[src/rtl/bin2bcd_seq.sv]
// Iterative shift-and-add-3 binary-to-BCD converter, one input bit per clock,
// with valid/ready handshakes and optional two's-complement input.
module bin2bcd_seq #(
    parameter int BIN_W  = 8,
    parameter int DIGITS = 3,
    parameter int SIGNED = 0
) (
    input  logic                  clk,
    input  logic                  rst,
    input  logic                  in_valid,
    output logic                  in_ready,
    input  logic [BIN_W-1:0]      bin_in,
    output logic                  out_valid,
    input  logic                  out_ready,
    output logic [4*DIGITS-1:0]   bcd_out,
    output logic                  sign_out,
    output logic                  busy
);

    localparam int BCD_W = 4 * DIGITS;
    localparam int SR_W  = BCD_W + BIN_W;
    localparam int CNT_W = $clog2(BIN_W + 1);

    // Smallest digit count whose decimal range covers 2^bits - 1.
    function automatic int digits_needed(input int bits);
        longint unsigned max_val;
        longint unsigned pow10;
        int              d;
        max_val = (64'd1 << bits) - 64'd1;
        pow10   = 64'd10;
        d       = 1;
        while (pow10 <= max_val) begin
            d     = d + 1;
            pow10 = pow10 * 64'd10;
        end
        return d;
    endfunction

    if (BIN_W < 2) begin : g_bad_width
        $error("bin2bcd_seq: BIN_W must be at least 2");
    end
    if (DIGITS < digits_needed(BIN_W)) begin : g_bad_digits
        $error("bin2bcd_seq: DIGITS too small to hold 2^BIN_W - 1");
    end

    typedef enum logic [1:0] {
        IDLE,
        SHIFT,
        DONE
    } state_t;

    state_t             state;
    state_t             next_state;
    logic [SR_W-1:0]    shift_reg;
    logic [SR_W-1:0]    adjusted;
    logic [SR_W-1:0]    shifted;
    logic [CNT_W-1:0]   count;
    logic               sign_reg;
    logic               neg_in;
    logic [BIN_W-1:0]   magnitude;

    // The negation wraps in BIN_W bits, so the most negative value maps onto
    // its own bit pattern, which read unsigned is exactly its magnitude.
    always_comb begin
        neg_in    = (SIGNED != 0) && bin_in[BIN_W-1];
        magnitude = neg_in ? (~bin_in + BIN_W'(1)) : bin_in;
    end

    always_comb begin
        adjusted = shift_reg;
        for (int d = 0; d < DIGITS; d++) begin
            if (shift_reg[BIN_W + 4*d +: 4] >= 4'd5) begin
                adjusted[BIN_W + 4*d +: 4] = shift_reg[BIN_W + 4*d +: 4] + 4'd3;
            end
        end
        shifted = adjusted << 1;
    end

    always_ff @(posedge clk or posedge rst) begin
        if (rst) begin
            state <= IDLE;
        end else begin
            state <= next_state;
        end
    end

    always_comb begin
        next_state = state;
        in_ready   = 1'b0;
        busy       = 1'b0;
        out_valid  = 1'b0;
        case (state)
            IDLE: begin
                in_ready = 1'b1;
                if (in_valid) next_state = SHIFT;
            end
            SHIFT: begin
                busy = 1'b1;
                if (count == CNT_W'(1)) next_state = DONE;
            end
            DONE: begin
                out_valid = 1'b1;
                if (out_ready) next_state = IDLE;
            end
            default: next_state = IDLE;
        endcase
    end

    // Results are published on the final shift edge and then held untouched
    // until the next conversion finishes.
    always_ff @(posedge clk or posedge rst) begin
        if (rst) begin
            shift_reg <= '0;
            count     <= '0;
            sign_reg  <= 1'b0;
            bcd_out   <= '0;
            sign_out  <= 1'b0;
        end else begin
            case (state)
                IDLE: begin
                    if (in_valid) begin
                        shift_reg <= {{BCD_W{1'b0}}, magnitude};
                        count     <= CNT_W'(BIN_W);
                        sign_reg  <= neg_in;
                    end
                end
                SHIFT: begin
                    shift_reg <= shifted;
                    count     <= count - CNT_W'(1);
                    if (count == CNT_W'(1)) begin
                        bcd_out  <= shifted[SR_W-1:BIN_W];
                        sign_out <= sign_reg;
                    end
                end
                default: ;
            endcase
        end
    end

endmodule

[config.mk]
export PLATFORM = asap7
export DESIGN_NAME = bin2bcd_seq
export DESIGN_NICKNAME = d
export VERILOG_FILES = /design/src/rtl/bin2bcd_seq.sv
export SDC_FILE = /design/constraint.sdc
export NUM_CORES = 1
export LEC_CHECK = 0
export BUFFER_PORTS_ARGS = -buffer_cell BUFx4_ASAP7_75t_R
export CAP_MARGIN = 20
export CORE_UTILIZATION = 50
export CORNER = TC
export DETAILED_ROUTE_END_ITERATION = 10
export PLACE_DENSITY_LB_ADDON = 0.3
export SLEW_MARGIN = 20
export SYNTH_ARGS = -nofsm -noshare
export SYNTH_HDL_FRONTEND = slang
export SYNTH_SLANG_ARGS = --single-unit
[constraint.sdc]
# times in ps, capacitances in fF
create_clock -name clk -period 320 [get_ports clk]
set_clock_uncertainty 20 [all_clocks]
set_input_delay 64 -clock clk [delete_from_list [all_inputs] [get_ports clk]]
set_output_delay 64 -clock clk [all_outputs]
set_load 2 [all_outputs]
# After elaboration in Yosys (flattened, before gate mapping)
# Cells that the tools add are included.
# W data, S select, Z words.
# totals
register_bits,38
inputBits,12
output_inout_bits,16
# op_classes
addsub,4
n_lt_le_gt_ge,3
eq_ne,6
muxes,14
n_reduce_logical,5
# op_table
op,count
$pmux W20 S2,1
$mux W20,1
$ge A4 B3 Y1 const B,3
$mux W4,3
$add A4 B2 Y4 const B,2
$pmux W4 S2,1
$mux W2,3
$ne A2 B2 Y1 const B,3
$pmux W2 S3,1
$eq A4 B1 Y1 const B,1
$reduce_and A2 Y1,2
$sub A4 B1 Y4 const B,1
$add A3 B2 Y3 const B,1
$mux W1,3
$mux W3,1
$reduce_and A3 Y1,1
$eq A2 B1 Y1 const B,1
$eq A2 B2 Y1 const B,1
$logic_not A2 Y1,1
$reduce_bool A2 Y1,1

# Longest topological paths before layout
# Gate-level depths: netlist (run 1).
# logic_depth
ltp_word,3
ltp_mapped,6
depth_no_buf,5

# Worst setup path after synthesis (run 1)
# Ideal clock, no wire load.
# synth_timing
path_type,reg2reg
startpoint,register state[0]
endpoint,register shift_reg[7]
setup_time_ps,25.3
t_arrival_ps,196.6
required_ps,274.7
path_slack_ps,78.1
stages_incl_launch_ff,7
cell_sequence,DFFASRHQNx1 -> INVx2 -> NAND2x1 -> INVx2 -> BUFx4f -> OA211x2 -> AOI21x1
# synth_between
elab_chain_len,3
word_cells_on_any_way,6
cone_classes,eq/ne (2); mux (1); reduce/logical (3)
# synth_rtl
item,line_no,text
from (decl),52,state_t state;
from (signal assigned),83,state <= next_state;
$eq A2 B1 Y1 / $logic_not A2 Y1 (equally long branches),119,case (state)
$reduce_bool A2 Y1 (no line) / $ne A2 B2 Y1 (equally long branches),--,
$reduce_and A2 Y1 (no line),--,
to (signal assigned),122,"shift_reg <= {{BCD_W{1'b0}}, magnitude};"
to (signal assigned),128,shift_reg <= shifted;
to (decl),54,logic [SR_W-1:0] shift_reg;
# Several ways; a longest one is shown, not always the timed one.
# A chain may end at the register's enable or synchronous reset.

# Worst setup path after layout (run 1)
# layout_timing
startpoint,register state[0]
endpoint,output busy
# layout_between
elab_chain_len,2
# layout_rtl
item,line_no,text
$eq A2 B1 Y1,92,case (state)
$mux W1,92,
to (decl),17,output logic busy
# Every way passes these cells.

==> qor.csv, run 1 <==
stage;metric;value;unit
outcome;status;completed;
critical_path;Setup CP Type;reg2out;
logic_synthesis;top cells by area, synth;DFFASRHQNx1 48%, AOI21x1 4.7%, OA21x2 4.4%, AO21x1 4.4%, OAI22x1 4.4%;
timing;measured slew at the worst slew-check pin;113.1;ps
clock_tree;Max Root-Sink Buffers;2;
timing;post-layout minimum cycle time;307.2;ps
floorplan;Top-Level Pins;28;
place;number of port buffers;26;
clock_tree;CTS tree;done;
floorplan;row count;28;
logic_synthesis;top-count cell post-synth;DFFASRHQNx1;
drt;WL M4;38;um
critical_path;worst path buffer plus inverter count;3;
floorplan;Die Y;9.725;um
logic_synthesis;sequential area share after synthesis;48.27;%
critical_path;crit path max fanout;14;
timing;Final Cycle Share;96.00;%
drt;uppermost layer routed;M5;
clock_tree;clk root buf;BUFx2;
grt;GRT Total Usage;6.466;%
logic_synthesis;top cell type by total area after synthesis;DFFASRHQNx1;
power;overall power;0.0008146;W
critical_path;Top delay family on crit path;buffers and inverters;
clock_tree;clk slew on worst S/H paths;31;ps
drt;Via density;6.145;
timing;relative max-transition margin;64.65;%
drt;Detailed Routing Iterations Pass 1;4;
timing;Max Slew Vio Count;0;
logic_synthesis;Post-Syn Area;29.85;um^2
grt;pin count of the biggest net entering global routing;39;
grt;first-pass GRT wire length;801;um
critical_path;Critical Path Stages;4;
power;PD cells;22970;nW/um^2
timing;unrepaired setup endpoints after global routing;false;
drt;WL/cell;1.477;um
logic_synthesis;Primary FF master, synth;DFFASRHQNx1;
clock_tree;Worst-Skew Late Latency;53;ps
clock_tree;Max H-tree Level;2;
clock_tree;Sink Count;38;
finish;Post-layout nets;280;
finish;share of cells above drive strength 1;29.00;%
drt;Routed Antenna Nets;0;
logic_synthesis;Avg Cell Area, Syn;0.1442;um^2
logic_synthesis;Post-synth top cells;38 x DFFASRHQNx1, 29 x INVx1, 15 x AO21x1;
run;max cap viols;0;
logic_synthesis;area share of the largest cell type after synthesis;48.27;%
drt;M2 Routed Length;183;um
critical_path;FF-to-FF path depth;5;
power;standby leakage power;22.77;nW
worst_hold_path;hold-critical path depth;3;
critical_path;worst path cell trace;INVx2, NAND2x1, INVx3, BUFx4;
drt;M3 wire length;241;um
clock_tree;TritonCTS buffer count;5;
floorplan;initial core utilization;51.48;%
finish;diode count;0;
finish;multi-input combinational cell area;12.26;um^2
drt;Total Wirelength;480;um
place;setup slack at placement;49.99;ps
timing;endpoints failing hold;0;
place;Post-DP HPWL;344.7;um
critical_path;required time worst endpoint;236;ps
timing;final worst slack;12.80;ps
worst_hold_path;min-delay worst type;in2reg;
logic_synthesis;Netlist cell types;26;
logic_synthesis;synthesized flop and latch total;38;
timing;Final setup viols;0;
critical_path;Setup crit end kind;primary output;
finish;flip-flop count of the largest register after layout;20;
drt;DRC;0;
finish;Filler cells;330;
finish;fin util;61.17;%
grt;grt ovf;0;
grt;vias in the first global route;1831;
logic_synthesis;Synthesis Warnings;1;
floorplan;chip width;9.725;um
critical_path;Crit-path slowest cell;DFFASRHQNx1;
drt;Iter 0 DRT Violations;71;
critical_path;crit path DAT;223;ps
critical_path;max incr delay on CP;68;ps
timing;fmax;3255;MHz
place;Final Wtd Congestion;0.5319;
finish;Area Overhead vs Synth;18.81;%
place;Cell Area, Placed;34.45;um^2
critical_path;type of origin of the critical path;flop;
finish;cell area after layout;35.46;um^2
timing;setup_tns;0;ps
logic_synthesis;Cells after Synth;207;
drt;Vias;1997;
logic_synthesis;fraction of registers with async set or reset after synthesis;100.0;%
power;VDD IR max;4846;uV
floorplan;DIE AREA;94.58;um^2
finish;register area;14.41;um^2
floorplan;Placeable Area;57.97;um^2
## worst paths after layout
path / slack, ps / startpoint / to
worst max-delay path: 13 / state[0]$_DFFE_PP0P_ / busy
worst min-delay path: 20 / out_ready / state[1]$_DFFE_PP0P_
worst max register to register: 53 / state[1]$_DFFE_PP0P_ / bcd_out[2]$_DFFE_PP0P_
worst min register to register: 36 / shift_reg[1]$_DFFE_PP0P_ / shift_reg[1]$_DFFE_PP0P_
max in group asynchronous: 214 / rst / shift_reg[11]$_DFFE_PP0P_
min in group asynchronous: 32 / rst / shift_reg[5]$_DFFE_PP0P_
## power breakdown
part,total [W],internal (W),switching [W]
registers,0.000295,0.000229,0.0000659
clock network,0.0000861,0.0000424,0.0000437
logic,0.000433,0.000222,0.000211
## worst min-delay path: cells and delay by family
family	cells	cell delay [ps]
AOI/OAI and AO/OA	1	20
buffers and inverters	2	26
## metal layers
| layer | track usage (%) | up-vias |
|---|---|---|
| M7 | 0 | - |
| M6 | 0 | 0 |
| M5 | 2.463 | 0 |
| M4 | 2.193 | 28 |
| M3 | 12.52 | 106 |
| M2 | 14.48 | 1094 |
| M1 | - | 769 |
## repair_timing
| item | 4_1_cts | 5_1_grt |
|---|---|---|
| resized for setup | 0 | 1 |
| gates cloned | 0 | 0 |
| setup endpoints to repair | 2 | 1 |
| hold buffers | 0 | 0 |
| hold endpoints to repair | 0 | 0 |
| setup buffers | 2 | 0 |
## kinds of logic after synthesis
family,Yosys count,share of synthesized area (%)
AOI/OAI and AO/OA,65,24.13
xor gates and xnor gates,2,1.075
buffers and inverters,47,10.36
DFF,38,48.27
other,2,0.2931
and+or+nand+nor,53,15.88
## placed cells by master (no fill, tap or decap)
| cell type | n |
|---|---|
| DFFASRHQNx1 | 38 |
| TIEHIx1 | 38 |
| INVx1 | 29 |
| BUFx4 | 26 |
| AO21x1 | 15 |
| OA21x2 | 13 |
| NAND2x1 | 13 |
| AOI21x1 | 12 |
| OR3x1 | 12 |
| AND2x2 | 10 |
| OAI22x1 | 9 |
| OA211x2 | 9 |
| NOR2x1 | 8 |
| AND3x1 | 7 |
| BUFx2 | 6 |
| BUFx3 | 6 |
| AO32x1 | 4 |
| INVx2 | 2 |
| XNOR2x2 | 2 |
| OAI21x1 | 2 |
| AND4x1 | 2 |
| INVx3 | 1 |
| AO21x2 | 1 |
| NAND3x1 | 1 |
| TIELOx1 | 1 |
| BUFx10 | 1 |
| BUFx8 | 1 |
## cell type report
cell class	count	share of cell area [%]
flip-flops and latches	38	40.62
repair buffers	32	8.964
tie cells	39	4.811
multi-input cells	120	34.58
clock buffers	8	2.303
well taps	56	4.605
inverters	32	4.112
## through the flow
stage | hold slack, ps | instances
finish | 19.91 | 325
global route | 15.68 | 325
CTS | 17.72 | 325
detailed placement | 37.73 | 315
global placement | 37.58 | 315
floorplan | 35.76 | 244
No activity file was read; power rests on OpenSTA's default activity.
==> inputs of run 2 (changes only) <==
CORE_UTILIZATION = 32   (was 50)
==> run 2 against run 1 <==
Compared with the run above:
- final cell count increased by 5.2%
- count of clock-buffer cells in the layout decreased by 1
- die area increased by 44%
- non-clock buffer count increased by 3
- combinational power increased by 2%
- critical path type unchanged
- critical endpoint is now out_valid
==> qor.csv, run 2 (synthesis gave the netlist of run 1 again) <==
stage;metric;value;unit
power;PD cells;22920;nW/um^2
floorplan;row count;35;
clock_tree;CTS tree;done;
drt;M2 Routed Length;211;um
critical_path;worst path buffer plus inverter count;2;
critical_path;max incr delay on CP;81;ps
critical_path;required time worst endpoint;236;ps
power;standby leakage power;23.18;nW
outcome;status;completed;
timing;measured slew at the worst slew-check pin;122.5;ps
drt;Routed Antenna Nets;0;
power;VDD IR max;4759;uV
timing;post-layout minimum cycle time;305.5;ps
drt;Via density;5.950;
drt;WL M4;44;um
grt;grt ovf;0;
finish;non-filler cells, final;342;
clock_tree;TritonCTS buffer count;5;
critical_path;Crit-path slowest cell;DFFASRHQNx1;
critical_path;type of origin of the critical path;flop;
place;Inst Count DP;329;
timing;fmax;3274;MHz
critical_path;crit path max fanout;11;
finish;share of cells above drive strength 1;29.78;%
critical_path;Setup crit end kind;primary output;
clock_tree;Max H-tree Level;2;
drt;DRC;0;
clock_tree;hold buffer count at CTS;0;
drt;WL/cell;1.523;um
floorplan;initial core utilization;32.86;%
clock_tree;clk root buf;BUFx2;
floorplan;chip width;11.66;um
drt;Iter 0 DRT Violations;103;
floorplan;Top-Level Pins;28;
floorplan;DIE AREA;135.9;um^2
critical_path;crit path from;state[1]$_DFFE_PP0P_;
place;number of port buffers;26;
timing;final worst slack;14.55;ps
clock_tree;Worst-Skew Late Latency;55;ps
timing;Max Slew Vio Count;0;
place;Final Wtd Congestion;0.5411;
drt;Detailed Routing Iterations Pass 1;2;
timing;relative max-transition margin;61.70;%
critical_path;Setup CP Type;reg2out;
drt;uppermost layer routed;M5;
critical_path;r2r startpoint;state[1]$_DFFE_PP0P_;
finish;multi-input combinational cell area;12.26;um^2
finish;Post-layout nets;283;
drt;Vias;2035;
timing;Final setup viols;0;
place;Post-DP HPWL;361.6;um
run;max cap viols;0;
finish;diode count;0;
timing;Final Cycle Share;95.45;%
finish;Filler cells;473;
worst_hold_path;min-delay worst type;in2reg;
drt;Total Wirelength;521;um
drt;M3 wire length;252;um
timing;unrepaired setup endpoints after global routing;false;
floorplan;Die Y;11.66;um
finish;most frequent cells in the layout;38 x DFFASRHQNx1, 38 x TIEHIx1, 29 x INVx1, 26 x BUFx4, 15 x AO21x1;
worst_hold_path;hold path startpoint;out_ready;
grt;first-pass GRT wire length;866;um
grt;pin count of the biggest net entering global routing;39;
timing;endpoints failing hold;0;
grt;GRT Total Usage;4.913;%
clock_tree;Sink Count;38;
finish;Area Overhead vs Synth;21.11;%
finish;register area;14.41;um^2
critical_path;crit path DAT;221;ps
clock_tree;Max Root-Sink Buffers;2;
floorplan;Placeable Area;90.83;um^2
grt;vias in the first global route;1894;
critical_path;worst path cell trace;INVx2, AND2x2, BUFx4;
timing;setup_tns;0;ps
finish;flip-flop count of the largest register after layout;20;
clock_tree;clk slew on worst S/H paths;36;ps
critical_path;Top delay family on crit path;flip-flops;
place;setup slack at placement;47.77;ps
## run 2: cell types whose count changed in the layout (fill, tap and decap cells not counted)
cell,before,now
BUFx2,6,5
BUFx3,6,9
INVx4,0,1
## run 2: final timing paths
kind	end	slack, ps	cells after the start
min in group asynchronous	shift_reg[0]$_DFFE_PP0P_	31	3
hold / removal	state[1]$_DFFE_PP0P_	19	3
max in group asynchronous	state[1]$_DFFE_PP0P_	215	3
setup reg to reg	bcd_out[3]$_DFFE_PP0P_	51	5
setup / recovery	out_valid	15	3
hold reg to reg	shift_reg[3]$_DFFE_PP0P_	35	1
## run 2: metal layers
layer  GRT usage, %  vias to the layer above
M1                -                      775
M7                0                        -
M4            1.833                       18
M5            1.408                        0
M2            11.40                     1147
M6                0                        0
M3            9.444                       95
## run 2: area by class of cell
class / count / share of cell area (%)
well taps: 70 / 5.647
inverters: 32 / 4.034
clock inverters: 1 / 0.2420
tie cells: 39 / 4.720
multi-input cells: 120 / 33.93
repair buffers: 35 / 9.520
clock buffers: 7 / 2.057
flip-flops and latches: 38 / 39.85
## run 2: per-stage QoR
step	util, %	area [um^2]	hold slack, ps	power, W
final	39.79	36.14	18.71	0.0008285
after global routing	39.79	36.14	16.93	0.0008622
after CTS	39.49	35.87	17.29	0.0008232
after detailed placement	38.38	34.86	37.91	0.0007320
after global placement	38.38	34.86	37.12	0.0007294
after floorplan	-	31.46	35.76	0.0006773
## run 2: report_power, final
group	total [W]	switching, W	internal, W	leakage (nW)
clock	0.0000902	0.0000492	0.0000409	0.989
sequential	0.000295	0.0000662	0.000229	6.50
combinational	0.000443	0.000213	0.000230	15.7
total	0.000828	0.000329	0.000500	23.2
## run 2: tightest hold or removal path, cell delays in order
cell,delay [ps]
BUFx4,19
INVx1,7
AO21x1,21
## run 2: timing repair
| item | CTS | global route |
|---|---|---|
| setup endpoints to repair | 2 | 1 |
| setup buffers | 2 | 3 |
| resized for setup | 0 | 1 |
| gates cloned | 0 | 0 |
==> inputs of run 3 (changes only) <==
REMOVE_ABC_BUFFERS = 1   (was default)
SLEW_MARGIN = 30   (was 20)
==> run 3 against run 2 <==
Compared with the run above:
- power is 4.5% lower
- non-clock buffer count is 4 lower
- via count is 3.2% lower
- critical path depth is 1 higher
- critical endpoint is now busy
- highest routed layer unchanged
==> qor.csv, run 3 (synthesis gave the netlist of run 1 again) <==
stage;metric;value;unit
outcome;status;completed;
run;max cap viols;0;
place;Cell Area, Placed;34.86;um^2
grt;vias in the first global route;1768;
grt;M4 GRT Util;2.099;%
clock_tree;Max H-tree Level;2;
clock_tree;CTS tree;done;
floorplan;chip width;11.66;um
finish;share of cells above drive strength 1;28.46;%
place;Post-DP HPWL;357.7;um
floorplan;Placeable Area;90.83;um^2
place;Final Wtd Congestion;0.5238;
drt;Via density;5.846;
timing;Max Slew Vio Count;0;
critical_path;crit path max fanout;14;
timing;relative max-transition margin;57.66;%
critical_path;Setup CP Type;reg2out;
finish;fin util;39.05;%
worst_hold_path;min-delay worst type;in2reg;
floorplan;initial core utilization;32.86;%
timing;Hold WS;16.62;ps
drt;M2 Routed Length;215;um
drt;Iter 0 DRT Violations;47;
drt;Routed Antenna Nets;0;
floorplan;Top-Level Pins;28;
finish;non-filler cells, final;337;
timing;fmax;3232;MHz
floorplan;Die Y;11.66;um
power;standby leakage power;22.11;nW
clock_tree;clk root buf;BUFx2;
clock_tree;TritonCTS buffer count;5;
finish;Filler cells;454;
power;VDD IR max;4059;uV
power;P_int;0.0004719;W
grt;busiest layer in global routing;M2;
power;clock share of power;8.3;%
power;PD cells;22310;nW/um^2
power;NetSw;0.0003194;W
clock_tree;Max Root-Sink Buffers;2;
drt;Detailed Routing Iterations Pass 1;2;
critical_path;required time worst endpoint;236;ps
timing;setup_tns;0;ps
grt;grt ovf;0;
drt;WL M4;47;um
timing;endpoints failing hold;0;
timing;measured slew at the worst slew-check pin;135.5;ps
finish;diode count;0;
floorplan;DIE AREA;135.9;um^2
grt;first-pass GRT wire length;835;um
drt;WL/cell;1.516;um
drt;DRC;0;
critical_path;Crit-path slowest cell;DFFASRHQNx1;
timing;post-layout minimum cycle time;309.4;ps
grt;grt M3 use;8.721;%
grt;pin count of the biggest net entering global routing;39;
critical_path;Setup crit end kind;primary output;
finish;cell area after layout;35.47;um^2
critical_path;type of origin of the critical path;flop;
power;Net Sw Frac;40.37;%
grt;M2 usage in global routing;11.14;%
place;Inst Count DP;329;
clock_tree;clk slew on worst S/H paths;34;ps
drt;M3 wire length;236;um
clock_tree;Sink Count;38;
timing;Final setup viols;0;
floorplan;row count;35;
critical_path;crit path DAT;225;ps
clock_tree;Worst-Skew Late Latency;53;ps
finish;flip-flop count of the largest register after layout;20;
power;power share of the sequential group;37.3;%
finish;most frequent cells in the layout;38 x DFFASRHQNx1, 38 x TIEHIx1, 29 x INVx1, 26 x BUFx4, 15 x AO21x1;
critical_path;worst path cell trace;INVx2, NAND2x1, INVx3, BUFx4;
power;Gate power share;54.4;%
grt;GRT Total Usage;4.730;%
clock_tree;hold buffer count at CTS;0;
drt;Total Wirelength;511;um
timing;Final Cycle Share;96.69;%
finish;Post-layout nets;279;
critical_path;max incr delay on CP;69;ps
drt;Vias;1970;
finish;Area Overhead vs Synth;18.86;%
place;number of port buffers;26;
run 3: cell types whose count changed in the layout (fill, tap and decap cells not counted), sizes merged:
cell	before	now
BUF	42	38
INV	33	32
run 3: power by group through the flow:
stage                     Clock (W)  Combinational, W  Sequential [W]
after floorplan                   0          0.000338        0.000298
final                     0.0000656          0.000431        0.000295
after CTS                 0.0000675          0.000433        0.000295
after detailed placement          0          0.000429        0.000302
after global routing      0.0000709          0.000455        0.000301
after global placement            0          0.000426        0.000301
run 3: timing repair:
| item | 4_1_cts | 5_1_grt |
|---|---|---|
| gates cloned | 0 | 0 |
| gates resized for setup | 0 | 1 |
| endpoints found under the setup margin | 2 | 1 |
| setup buffers | 1 | 0 |
run 3: path summary, 6_finish.rpt:
check	slack, ps	from	endpoint	cells after the start
setup / recovery	11	state[0]$_DFFE_PP0P_	busy	4
hold / removal	17	out_ready	state[1]$_DFFE_PP0P_	3
setup reg to reg	45	state[1]$_DFFE_PP0P_	bcd_out[3]$_DFFE_PP0P_	5
hold reg to reg	36	shift_reg[2]$_DFFE_PP0P_	shift_reg[2]$_DFFE_PP0P_	1
max in group asynchronous	210	rst	shift_reg[6]$_DFFE_PP0P_	3
min in group asynchronous	25	rst	bcd_out[0]$_DFFE_PP0P_	3
run 3: per-stage QoR:
step                setup WS, ps  power (W)
floorplan                 -8.714  0.0006361
global placement           51.57  0.0007275
detailed placement         49.15  0.0007309
CTS                        3.502  0.0007961
global route             -0.3332  0.0008262
finish                     10.60  0.0007913
run 3: cell type report:
class | instances | area [um^2] | share of cell area [%]
tie cells | 39 | 1.706 | 4.809
multi-input cells | 120 | 12.26 | 34.57
clock buffers | 7 | 0.5103 | 1.439
well taps | 70 | 2.041 | 5.754
flip-flops and latches | 38 | 14.41 | 40.61
repair buffers | 31 | 3.091 | 8.714
inverters | 32 | 1.458 | 4.110
run 3: routing by layer:
metal	vias to the layer above	share of wire, %
M1	766	-
M2	1105	42
M3	86	46
M4	13	9.2
M5	0	2.2
M6	0	0
M7	-	0
run 3: critical path, delay by kind of cell, from the launching register on:
kind / cells / cell delay, ps
buf+inv: 3 / 77
flops: 1 / 69
simple gates: 1 / 24
